===== src/rtl/stopwatch_controller.sv =====
// Stopwatch control FSM: turns start/stop and lap/reset button edges into time-counter
// control, a lap-freezable display copy of the live time, and a saturating lap count.
module stopwatch_controller #(
  parameter int MAX_MINUTES = 59
) (
  input  logic       clock,
  input  logic       reset,
  input  logic       start_stop,
  input  logic       lap_reset,
  input  logic [5:0] minutes,
  input  logic [5:0] seconds,
  output logic       counter_reset,
  output logic       hold_clock,
  output logic [5:0] display_minutes,
  output logic [5:0] display_seconds,
  output logic [3:0] lap_count,
  output logic [2:0] state
);

  typedef enum logic [2:0] {
    IDLE    = 3'd0,
    RUNNING = 3'd1,
    PAUSED  = 3'd2,
    LAP     = 3'd3,
    DONE    = 3'd4
  } state_t;

  state_t cur_state;
  state_t nxt_state;
  logic   ss_prev;
  logic   lr_prev;
  logic   ss_edge;
  logic   lr_edge;
  logic   at_limit;

  // A simultaneous lap_reset edge is discarded in favour of start_stop.
  assign ss_edge  = start_stop & ~ss_prev;
  assign lr_edge  = lap_reset & ~lr_prev & ~ss_edge;
  assign at_limit = (minutes == 6'(MAX_MINUTES)) && (seconds == 6'd59);

  always_comb begin
    nxt_state = cur_state;
    case (cur_state)
      IDLE: begin
        if (ss_edge) nxt_state = RUNNING;
      end
      RUNNING: begin
        if (at_limit)     nxt_state = DONE;
        else if (ss_edge) nxt_state = PAUSED;
        else if (lr_edge) nxt_state = LAP;
      end
      PAUSED: begin
        if (ss_edge)      nxt_state = RUNNING;
        else if (lr_edge) nxt_state = IDLE;
      end
      LAP: begin
        if (at_limit)     nxt_state = DONE;
        else if (ss_edge) nxt_state = PAUSED;
        else if (lr_edge) nxt_state = RUNNING;
      end
      DONE: begin
        if (lr_edge) nxt_state = IDLE;
      end
      default: nxt_state = IDLE;
    endcase
  end

  // Edge-detect history follows the buttons even during reset, so a button
  // held across reset release is not seen as a new press.
  always_ff @(posedge clock) begin
    ss_prev <= start_stop;
    lr_prev <= lap_reset;
    if (reset) begin
      cur_state       <= IDLE;
      counter_reset   <= 1'b1;
      hold_clock      <= 1'b1;
      display_minutes <= 6'd0;
      display_seconds <= 6'd0;
      lap_count       <= 4'd0;
    end else begin
      cur_state     <= nxt_state;
      counter_reset <= (nxt_state == IDLE);
      hold_clock    <= (nxt_state != RUNNING) && (nxt_state != LAP);
      if (nxt_state == IDLE && cur_state != IDLE) begin
        display_minutes <= 6'd0;
        display_seconds <= 6'd0;
      end else if (!(cur_state == LAP && nxt_state == LAP)) begin
        display_minutes <= minutes;
        display_seconds <= seconds;
      end
      if (nxt_state == IDLE) begin
        lap_count <= 4'd0;
      end else if (cur_state == RUNNING && nxt_state == LAP && lap_count != 4'd15) begin
        lap_count <= lap_count + 4'd1;
      end
    end
  end

  assign state = cur_state;

endmodule

===== config.mk =====
export PLATFORM = ihp-sg13g2
export DESIGN_NAME = stopwatch_controller
export DESIGN_NICKNAME = d
export VERILOG_FILES = /design/src/rtl/stopwatch_controller.sv
export SDC_FILE = /design/constraint.sdc
export NUM_CORES = 1
export LEC_CHECK = 0
export BUFFER_PORTS_ARGS = -buffer_cell sg13g2_buf_2
export CORE_MARGIN = 22
export CORE_UTILIZATION = 57
export DETAILED_ROUTE_END_ITERATION = 10
export MAX_ROUTING_LAYER = Metal4
export PLACE_DENSITY = 0.86
export SYNTH_ARGS = -nofsm -noshare
export SYNTH_HDL_FRONTEND = slang
export SYNTH_SLANG_ARGS = --single-unit

===== constraint.sdc =====
create_clock -name clock -period 2.7 [get_ports clock]
set_input_delay 0.54 -clock clock [delete_from_list [all_inputs] [get_ports clock]]
set_output_delay 0.54 -clock clock [all_outputs]
set_load 0.02 [all_outputs]

== Word level (Yosys, flattened, before mapping) ==
Cells that the tools add are included.

* Register bits: 23
* Bits of input ports: 16
* Output and inout port bits: 21

* Add/subtract/negate cells: 1
* Reductions and logical operators: 11
* Multiplexer cells: 10
* Bitwise operators: 6
* Equal/unequal tests: 10

{| class="wikitable"
|+ Operators with widths
! cell !! number
|-
| $mux 3 || 9
|-
| $pmux 3 s5 || 1
|-
| $eq 6x6->1 const B || 2
|-
| $eq 3x2->1 const B || 3
|-
| $logic_and 1x1->1 || 6
|-
| $logic_not 3->1 || 2
|-
| $add 4x1->4 const B || 1
|-
| $ne 4x4->1 const B || 1
|-
| $reduce_or 2->1 || 2
|-
| $and 1x1->1 || 3
|-
| $eq 3x1->1 const B || 1
|-
| $eq 3x3->1 const B || 1
|-
| $ne 3x1->1 const B || 1
|-
| $ne 3x2->1 const B || 1
|-
| $not 1->1 || 3
|-
| $reduce_bool 3->1 || 1
|}

== Logic depth before layout (Yosys ltp) ==
Gate-level depths: netlist (run 1).

* Word-level depth: 11
* Gate-level depth with buffers: 6
* Depth with buffers taken out: 5

== Worst setup path before layout (run 1) ==
No wires, ideal clock.

* Kind: input port to flip-flop
* Start: input minutes[5]
* End: register display_minutes[0]
* Cell stages on the path: 6
* Required time: 2.571 ns
* Setup slack: 1.228 ns
* Arrival time: 1.342 ns
* Cell sequence: and4_1 -> and4_2 -> nand3_1 -> a22oi_1 -> buf_8 -> nor3_2

* Cells in the longest elaborated chain, start to end: 7

{| class="wikitable"
|+ Ends and longest elaborated chain
! item !! RTL line !! RTL
|-
| from (decl) || 10 || <nowiki>input logic [5:0] minutes,</nowiki>
|-
| $eq 6x6->1 (*) || 39 || <nowiki>assign at_limit = (minutes == 6'(MAX_MINUTES)) && (seconds == 6'd59);</nowiki>
|-
| $logic_and 1x1->1 (*) || 39 ||
|-
| $mux 3, on equally long branches || 57, 48 ||
|-
| $pmux 3 s5 (*) || 43 || <nowiki>case (cur_state)</nowiki>
|-
| $logic_not 3->1 || 84 || <nowiki>if (nxt_state == IDLE && cur_state != IDLE) begin</nowiki>
|-
| $logic_and 1x1->1 || 84 ||
|-
| $reduce_or 2->1 (no source line) || - ||
|-
| to (signal assigned) || 88 || <nowiki>display_minutes <= minutes;</nowiki>
|-
| to (decl) || 14 || <nowiki>output logic [5:0] display_minutes,</nowiki>
|}

Every way passes the cells marked *; elsewhere a longest branch is shown, timed or not.
A chain may end at the register's enable or synchronous reset.

== Worst setup path in the final report (run 1) ==
* Start: input minutes[5]
* End: register display_seconds[1]

* Cells in the longest elaborated chain, start to end: 7

{| class="wikitable"
|+ Ends and longest elaborated chain
! item !! RTL line !! RTL
|-
| $eq 6x6->1 (*) || 39 ||
|-
| $logic_and 1x1->1 (*) || 39 ||
|-
| $mux 3, on equally long branches || 57, 48 ||
|-
| $pmux 3 s5 (*) || 43 ||
|-
| $logic_not 3->1 || 84 ||
|-
| $logic_and 1x1->1 || 84 ||
|-
| $reduce_or 2->1 (no source line) || - ||
|-
| to (signal assigned) || 89 || <nowiki>display_seconds <= seconds;</nowiki>
|-
| to (decl) || 15 || <nowiki>output logic [5:0] display_seconds,</nowiki>
|}

Marks and branches as above.

==> flow_summary.ini, run 1 <==
[clock_tree]
cts_sinks = 23
htreeDepth = 2
cts_buffer_depth = 2
path_clk_slew_ns = 0.06
clk_root_buffer_cell = buf_2
cts_tree = built
cts_buffers = 5
cts_resized = 0
holdBufCountCts = 0
post-cts-setup-buffers = 0
clk_latency_ns = 0.20

[yosys]
synth_area_leader_cell = dfrbpq_1
netlist_area_um2 = 2320
synth-seq-cells = 23
synth_top_area_share_pct = 48.6
synth_cell_types = 32
syn-instance-count = 136
synth_area_leaders = dfrbpq_1 49%, mux2_1 7.8%, nor3_2 7.0%
ys_warn_count = 1
ys_seq_area_share_pct = 48.6
avgSynthCellArea_um2 = 17.1

[placed_design]
port_buffers = 36
dp_hpwl_mm = 3.68
gp_congestion = 0.589

[critical_path]
crit_type = in2reg
arrival_ns = 1.76
cp_num_buf_inv = 2
worst_path_max_delay_cell = a22oi_1
r2r_slack_ns = 1.13
crit_fanout = 8
critPathMaxStageDelay_ns = 0.29
crit_family = simple AND/OR/NAND/NOR gates
crit_path_cell_trace = buf_2 > and4_1 > and4_2 > nand3_1 > a22oi_1 > buf_1 > nor3_1
crit_required_ns = 2.79
r2r-start = state[0]$_SDFF_PP0_
endpoint_kind = flop
startpoint_type = primary input
r2r_cells = 6
reg2reg_to = display_seconds[4]$_SDFFE_PP0N_

[global_routing]
grt-ovfl-total = 0
grtUsageTotal_pct = 8.00
antenna_found_initial = 0
grt_pass1_vias = 1101
grt_first_pass_wirelength_mm = 6.92
grt_start_max_net_pins = 9

[route]
viasPerCell = 5.28
ant_nets = 0
dr.pass1.iters = 4
drc = 0
vias = 1056
drt_iter0_markers = 130
post_drt_wl_per_cell_um = 22.0
wl_mm = 4.40

[floorplan]
initial_utilization_pct = 60.5
fp-row-count = 16
die_w_um = 108
ios = 37
dieArea_um2 = 11600
core-area_um2 = 3830
n_tap_cell = 0
die_h_um = 108

[power_and_ir_drop]
swShare_pct = 17.9
power_frac_comb_pct = 11.7
power.total_uw = 662
p_per_area_nw_per_um2 = 234
power_switching_uw = 119
p_int_uw = 543
p_clk_share_pct = 15.8
peakVddDrop_uv = 1500
pwr-share-seq_pct = 72.5
power_leakage_uw = 0.0749

[final_layout]
area_growth_syn_to_layout_pct = 22.1
fill_cells = 191
drive_above_1_share_pct = 29.0
num-nets-final = 217
n_antenna_cell = 0

[sta]
finalHoldViolCount = 0
fmax_mhz = 597
rsz0062_at_grt = false
maxSlewViolCount = 0
slew_headroom_pct = 88.3
finalSetupViolCount = 0
tns_ns = 0
finalCritPeriodShare_pct = 62.1
worstMarginPinSlew_ns = 0.292
skew_ns = 0.00434
fanout_violations = 0
period_needed_ns = 1.68

[status]
status = completed

[job]
maxCapViolCount = 0

[min_path]
holdPathEnd = lap_count[0]$_SDFFE_PP0P_
min_from = lap_count[0]$_SDFFE_PP0P_
hold_path_depth = 2
hp-class = reg2reg
## layout make-up
class,instances,area (um^2),area share (%)
inverters,25,140,4.93
clock inverters,1,5.44,0.192
clock buffers,5,45.4,1.60
multi-input cells,84,1000,35.3
flip-flops and latches,23,1130,39.8
tie cells,23,167,5.89
repair buffers,39,348,12.3
## power by group through the flow
stage | combinational, uW | clock [uW] | sequential, uW
global placement | 75.3 | 0 | 487
global route | 85.7 | 118 | 480
finish | 77.5 | 105 | 480
CTS | 77.7 | 106 | 480
detailed placement | 77.4 | 0 | 488
floorplan | 40.8 | 0 | 496
## cells by family after synthesis
| group | after synthesis | share of synthesized area, % |
|---|---|---|
| simple gates | 51 | 24.9 |
| buf+inv | 28 | 7.98 |
| compound gates | 23 | 10.4 |
| flops | 23 | 48.6 |
| mux | 10 | 7.83 |
| other cells | 1 | 0.313 |
## stage by stage
stage	area [um^2]	std cells	hold WS (ns)	utilization [%]	setup slack, ns
after floorplan	2480	158	0.336	-	1.23
after global placement	2780	194	0.303	72.6	0.887
after detailed placement	2780	194	0.309	72.6	0.824
after CTS	2830	200	0.331	73.9	1.02
after global routing	2830	200	0.357	73.9	0.937
final	2830	200	0.326	73.9	1.02
## sequential cells by signal (all words and copies together) (netlist names)
name / cells
counter_reset: 1
display_minutes: 6
display_seconds: 6
hold_clock: 1
lap_count: 4
lr_prev: 1
ss_prev: 1
state: 3
## per-layer routing
metal	vias up	routed length, um	global-route usage, %
Metal1	586	-	-
Metal2	443	2720	17.2
Metal3	27	1510	6.89
Metal4	0	173	0.305
Metal5	-	0	-
## placed cells by master (no fill, tap or decap), types with 3 or more instances in the layout
cell type and instances:
nor2_1 8, buf_1 3, nor3_2 10, buf_2 41, mux2_1 10, a22oi_1 4, inv_1 24, nand2b_1 4
o21ai_1 7, dfrbpq_1 23, tiehi 23, a221oi_1 3, a21oi_1 7, nor2b_1 5, nand3_1 6
## cell usage after synthesis
library cell,count
or2_1,1
buf_4,1
nor2_1,8
nand2b_1,4
inv_1,23
a221oi_1,3
dfrbpq_1,23
buf_1,1
nor2b_1,5
nor4_2,1
and4_2,1
a22oi_1,4
nand4_1,2
and4_1,1
nor4_1,1
inv_2,2
nor3_2,10
o21ai_1,7
mux2_1,10
buf_8,1
nor2b_2,1
tiehi,1
nand3b_1,2
nand2_1,1
or4_1,2
a21oi_2,1
nand2b_2,1
a21oi_1,7
a21o_1,1
nor3_1,2
and2_1,2
nand3_1,6
## worst register-to-register path: cells and delay by family, from the launching register on
family | cells | stage delay [ns]
DFF | 1 | 0.27
and+or+nand+nor | 3 | 0.51
buffers and inverters | 1 | 0.25
muxes | 1 | 0.22
AOI/OAI and AO/OA | 1 | 0.20
## worst max path at each step
stage | from | endpoint | slack (ns) | cells after the start
after floorplan | minutes[5] | display_minutes[0]$_SDFFE_PP0N_ | 1.23 | 6
after global placement | minutes[5] | display_seconds[0]$_SDFFE_PP0N_ | 0.89 | 7
after detailed placement | minutes[5] | display_seconds[1]$_SDFFE_PP0N_ | 0.82 | 7
after CTS | minutes[5] | display_seconds[1]$_SDFFE_PP0N_ | 1.02 | 7
after global routing | minutes[5] | display_seconds[1]$_SDFFE_PP0N_ | 0.94 | 7
final | minutes[5] | display_seconds[1]$_SDFFE_PP0N_ | 1.02 | 7
(Power assumes the default switching activity.)
==> run 2, diff against run 1 <==
Settings changed: CORE_UTILIZATION 57 to 48, PLACE_DENSITY 0.86 to 0.77.
Clock period 2.7 ns to 1.5 ns, I/O delays scaled along.
==> flow_summary.ini, run 2 (synthesized netlist as in run 1, its figures left out) <==
[job]
maxCapViolCount = 0

[final_layout]
seqCellArea_um2 = 1130
top_regs = display_minutes x6, display_seconds x6, lap_count x4
final_cell_mix = 44 x buf_2, 24 x inv_1, 23 x dfrbpq_1, 23 x tiehi
multi_input_area_um2 = 1000
drive_above_1_share_pct = 30.0
area_growth_syn_to_layout_pct = 23.3
num-nets-final = 220
n_antenna_cell = 0
layout_commonest_cell = buf_2
fin_area_um2 = 2860
fill_cells = 247

[sta]
period_needed_ns = 1.30
rsz0062_at_grt = false
fmax_mhz = 769
finalSetupViolCount = 0
finalCritPeriodShare_pct = 86.7
skew_ns = 0.00821
fanout_violations = 0
finalHoldViolCount = 0
maxSlewViolCount = 0
worstMarginPinSlew_ns = 0.256
tns_ns = 0
worst_slack_ns = 0.200
hold_slack_ns = 0.196
slew_headroom_pct = 89.8

[critical_path]
worst_path_max_delay_cell = dfrbpq_1
crit_type = reg2reg
crit_fanout = 8
crit_required_ns = 1.57
startpoint_type = flop
crit_path_cell_trace = nor2b_1 > nand4_1 > a21oi_2 > buf_2 > mux2_1 > nor3_2
critPathMaxStageDelay_ns = 0.28
endpoint_kind = flop
arrival_ns = 1.37

[floorplan]
dieArea_um2 = 12900
core-area_um2 = 4700
fp-row-count = 18
ios = 37
die_w_um = 114
initial_utilization_pct = 49.3
n_tap_cell = 0
die_h_um = 114

[global_routing]
grt_pass1_vias = 1098
antenna_found_initial = 0
grtUsageTotal_pct = 7.23
grt-ovfl-total = 0
grt_first_pass_wirelength_mm = 7.09
grt_start_max_net_pins = 9

[clock_tree]
cts_buffer_depth = 2
cts_buffers = 5
holdBufCountCts = 0
clk_root_buffer_cell = buf_2
path_clk_slew_ns = 0.07
cts_sinks = 23
post-cts-setup-buffers = 0
cts_tree = built
htreeDepth = 2
clk_latency_ns = 0.20
cts_resized = 0

[route]
drt_iter0_markers = 78
drc = 0
viasPerCell = 5.48
wl_mm = 4.55
vias = 1112
post_drt_wl_per_cell_um = 22.4
dr.pass1.iters = 4
ant_nets = 0

[power_and_ir_drop]
p_int_uw = 979
pwr-share-seq_pct = 71.8
swShare_pct = 18.5
power_leakage_uw = 0.130
power_frac_comb_pct = 11.8
peakVddDrop_uv = 2010
power.total_uw = 1200
p_per_area_nw_per_um2 = 420
p_clk_share_pct = 16.4
power_switching_uw = 222

[placed_design]
post_dp_cell_area_um2 = 2810
place_ws_ns = 0.0963
port_buffers = 36
gp_congestion = 0.631
dp_hpwl_mm = 3.74

[status]
status = completed

[min_path]
hp-class = in2reg
[run 2: cell count changes in the layout (fill, tap and decap cells not counted), sizes merged]
cell,change
buf,+3
[run 2: final timing paths]
check | start | to | slack (ns) | cells past startpoint
hold / removal | start_stop | ss_prev$_DFF_P_ | 0.20 | 1
hold reg to reg | lap_count[0]$_SDFFE_PP0P_ | lap_count[0]$_SDFFE_PP0P_ | 0.32 | 2
setup / recovery | state[0]$_SDFF_PP0_ | display_minutes[5]$_SDFFE_PP0N_ | 0.20 | 6
setup reg to reg | state[0]$_SDFF_PP0_ | display_minutes[5]$_SDFFE_PP0N_ | 0.20 | 6
[run 2: per-stage QoR]
step / cells / util, %
final: 203 / 60.8
after global routing: 203 / 60.8
after CTS: 203 / 60.8
after detailed placement: 197 / 59.7
after global placement: 197 / 59.7
after floorplan: 158 / -
[run 2: layout make-up]
class	count	area share [%]
tie	23	5.84
inverter	25	4.89
clock buffer	5	1.59
timing repair buffer	42	13.1
clock inverter	1	0.190
multi-input combinational	84	35.0
sequential	23	39.4
[run 2: power by group through the flow]
stage	logic, uW	clock network [uW]	registers, uW
global placement	137	0	876
CTS	142	206	862
finish	141	197	863
global route	155	227	863
floorplan	73.5	0	893
detailed placement	141	0	878
[run 2: per-layer routing]
layer / routed length, um / global-route usage (%)
Metal2: 2620 / 14.7
Metal3: 1770 / 6.96
Metal4: 158 / 0.115
Metal5: 0 / -
[run 2: critical path: cells and delay by family (launching register included)]
family / cells / cell delay [ns]
AOI/OAI and AO/OA: 1 / 0.10
DFF: 1 / 0.28
and+or+nand+nor: 3 / 0.44
buffers and inverters: 1 / 0.16
muxes: 1 / 0.20
==> run 3, diff against run 2 <==
Settings changed: ABC_AREA set to 1, CTS_BUF_LIST set to sg13g2_buf_16, GPL_TIMING_DRIVEN set to 0.
==> flow_summary.ini, run 3 <==
[clock_tree]
cts_buffer_depth = 2
clk_root_buffer_cell = buf_16
holdBufCountCts = 0
cts_tree = built
htreeDepth = 2
cts_buffers = 5
clk_latency_ns = 0.13
cts_sinks = 23
path_clk_slew_ns = 0.02

[route]
vias = 1239
viasPerCell = 4.88
dr.pass1.iters = 4
post_drt_wl_per_cell_um = 18.4
wl_mm = 4.67
drc = 0
ant_nets = 0
route.metal3.wl_mm = 2.04
routed-wl-metal4_um = 149
wl_metal2_mm = 2.48
drt_iter0_markers = 72

[yosys]
netlist_area_um2 = 2380
syn-instance-count = 172
synth_area_leaders = dfrbpq_1 47%, nand2_1 13%, nand2_2 7.3%
synth_area_leader_cell = dfrbpq_1
synth_cell_types = 24
synth_comb_area_leader = simple AND/OR/NAND/NOR gates
synth.most_common_cell = nand2_1
ys.flop_type = dfrbpq_1
synth_compound_area_share_pct = 3.42
synth-seq-cells = 23
synth_top_area_share_pct = 47.3
synth-simple-area-share_pct = 38.7
synth_xor_area_share_pct = 1.22
ys_top_cells_by_count = 44 x nand2_1, 24 x inv_1, 23 x dfrbpq_1
avgSynthCellArea_um2 = 13.9
ys_warn_count = 1
synthMuxAreaShare_pct = 0
ys_seq_area_share_pct = 47.3

[critical_path]
endpoint_kind = flop
r2r_cells = 13
startpoint_type = flop
crit_fanout = 8
crit_type = reg2reg
worst_path_max_delay_cell = dfrbpq_2
arrival_ns = 1.40
critPathMaxStageDelay_ns = 0.19
crit_path_cell_trace = inv_4 > nor3_2 > inv_1 > o21ai_1 > nand2_1 > nor2_2 > buf_2 > buf_2 > buf_4 > nand4_1 > nand2_1 > nand2_2 > inv_1
crit_required_ns = 1.52

[sta]
maxSlewViolCount = 0
finalSetupViolCount = 0
finalCritPeriodShare_pct = 92.2
slew_headroom_pct = 90.7
period_needed_ns = 1.38
finalHoldViolCount = 0
fanout_violations = 0
hold_slack_ns = 0.261
worstMarginPinSlew_ns = 0.232
skew_ns = 0.00166
fmax_mhz = 723

[power_and_ir_drop]
peakVddDrop_uv = 8530
p_per_area_nw_per_um2 = 542
power.total_uw = 1770
power_leakage_uw = 0.115

[global_routing]
grt_start_max_net_pins = 9
grt-ovfl-total = 0
antenna_found_initial = 0
grt_first_pass_wirelength_mm = 7.47
grtUsageTotal_pct = 7.44
grt_pass1_vias = 1264

[placed_design]
port_buffers = 36
dp_hpwl_mm = 3.68
gp_congestion = 0.624

[floorplan]
ios = 37
die_w_um = 114
core-area_um2 = 4770
dieArea_um2 = 13100
initial_utilization_pct = 50.0
n_tap_cell = 0
fp-row-count = 18
die_h_um = 114

[final_layout]
area_growth_syn_to_layout_pct = 37.3
drive_above_1_share_pct = 29.9
postLayoutCoreUtil_pct = 68.6
n_antenna_cell = 0
final_cell_mix = 43 x nand2_1, 40 x buf_2, 25 x inv_1
top_regs = display_minutes x6, display_seconds x6, lap_count x4
layout_commonest_cell = nand2_1
fill_cells = 240
num-nets-final = 271

[min_path]
hp-class = in2reg
hold_path_depth = 1

[job]
maxCapViolCount = 0

[status]
status = completed
run 3: cell types whose count changed after synthesis, moves of 4 or more:
cell	delta
nor3_2	-9
o21ai_1	-5
nand2_2	+16
nand4_1	+13
mux2_1	-10
a22oi_1	-4
nand2_1	+43
run 3: worst max-delay path: cells and delay by family, from the launching register on:
family                 cells  cell delay, ns
AO/OA/AOI/OAI              1            0.10
buffers and inverters      6            0.45
flip-flops                 1            0.19
AND/OR/NAND/NOR            6            0.53
run 3: final timing paths:
path                                           to  slack, ns                       from
setup / recovery  display_minutes[2]$_SDFFE_PP0N_       0.12        state[0]$_SDFF_PP0_
hold reg to reg         lap_count[3]$_SDFFE_PP0P_       0.31  lap_count[3]$_SDFFE_PP0P_
setup reg to reg  display_minutes[2]$_SDFFE_PP0N_       0.12        state[0]$_SDFF_PP0_
hold / removal                    ss_prev$_DFF_P_       0.26                 start_stop
run 3: layout make-up:
class | count | area [um^2] | area share (%)
plain buffers | 5 | 61.7 | 1.88
multi-input cells | 116 | 1040 | 31.7
clock inverters | 1 | 5.44 | 0.166
inverters | 27 | 156 | 4.77
flip-flops and latches | 23 | 1130 | 34.5
tie cells | 23 | 167 | 5.10
clock buffers | 5 | 227 | 6.93
repair buffers | 54 | 492 | 15.0
run 3: logic make-up (layout without fill, tap and decap cells):
kind of cell           after synthesis  in the layout
AO/OA/AOI/OAI                        9              9
other                                1             23
buffers and inverters               32             92
flip-flops                          23             23
XOR/XNOR                             2              2
AND/OR/NAND/NOR                    105            105
run 3: report_power, final:
group	switching, uW	internal (uW)
combinational	127	88.3
clock	180	487
sequential	13.2	879
run 3: stage by stage:
stage	setup TNS, ns	setup WS (ns)	cell area (um^2)	instances
after floorplan	0	0.252	2540	194
after global placement	-0.205	-0.0234	2870	230
after detailed placement	-1.92	-0.242	2910	235
after CTS	0	0.0469	3180	245
after global routing	-0.0572	-0.0211	3270	254
final	0	0.117	3270	254
run 3: what timing repair did:
item                                    in CTS  in global routing
endpoints found under the setup margin       8                 12
hold endpoints to repair                     0                  0
gates resized for setup                      1                  8
setup buffers                                4                  9
pin swaps                                    2                  5
run 3: per-layer routing:
layer	global-route usage (%)	vias up	part of all wire, %
Metal1	-	704	-
Metal2	13.8	514	53
Metal3	8.23	21	44
Metal4	0	0	3.2
Metal5	-	-	0
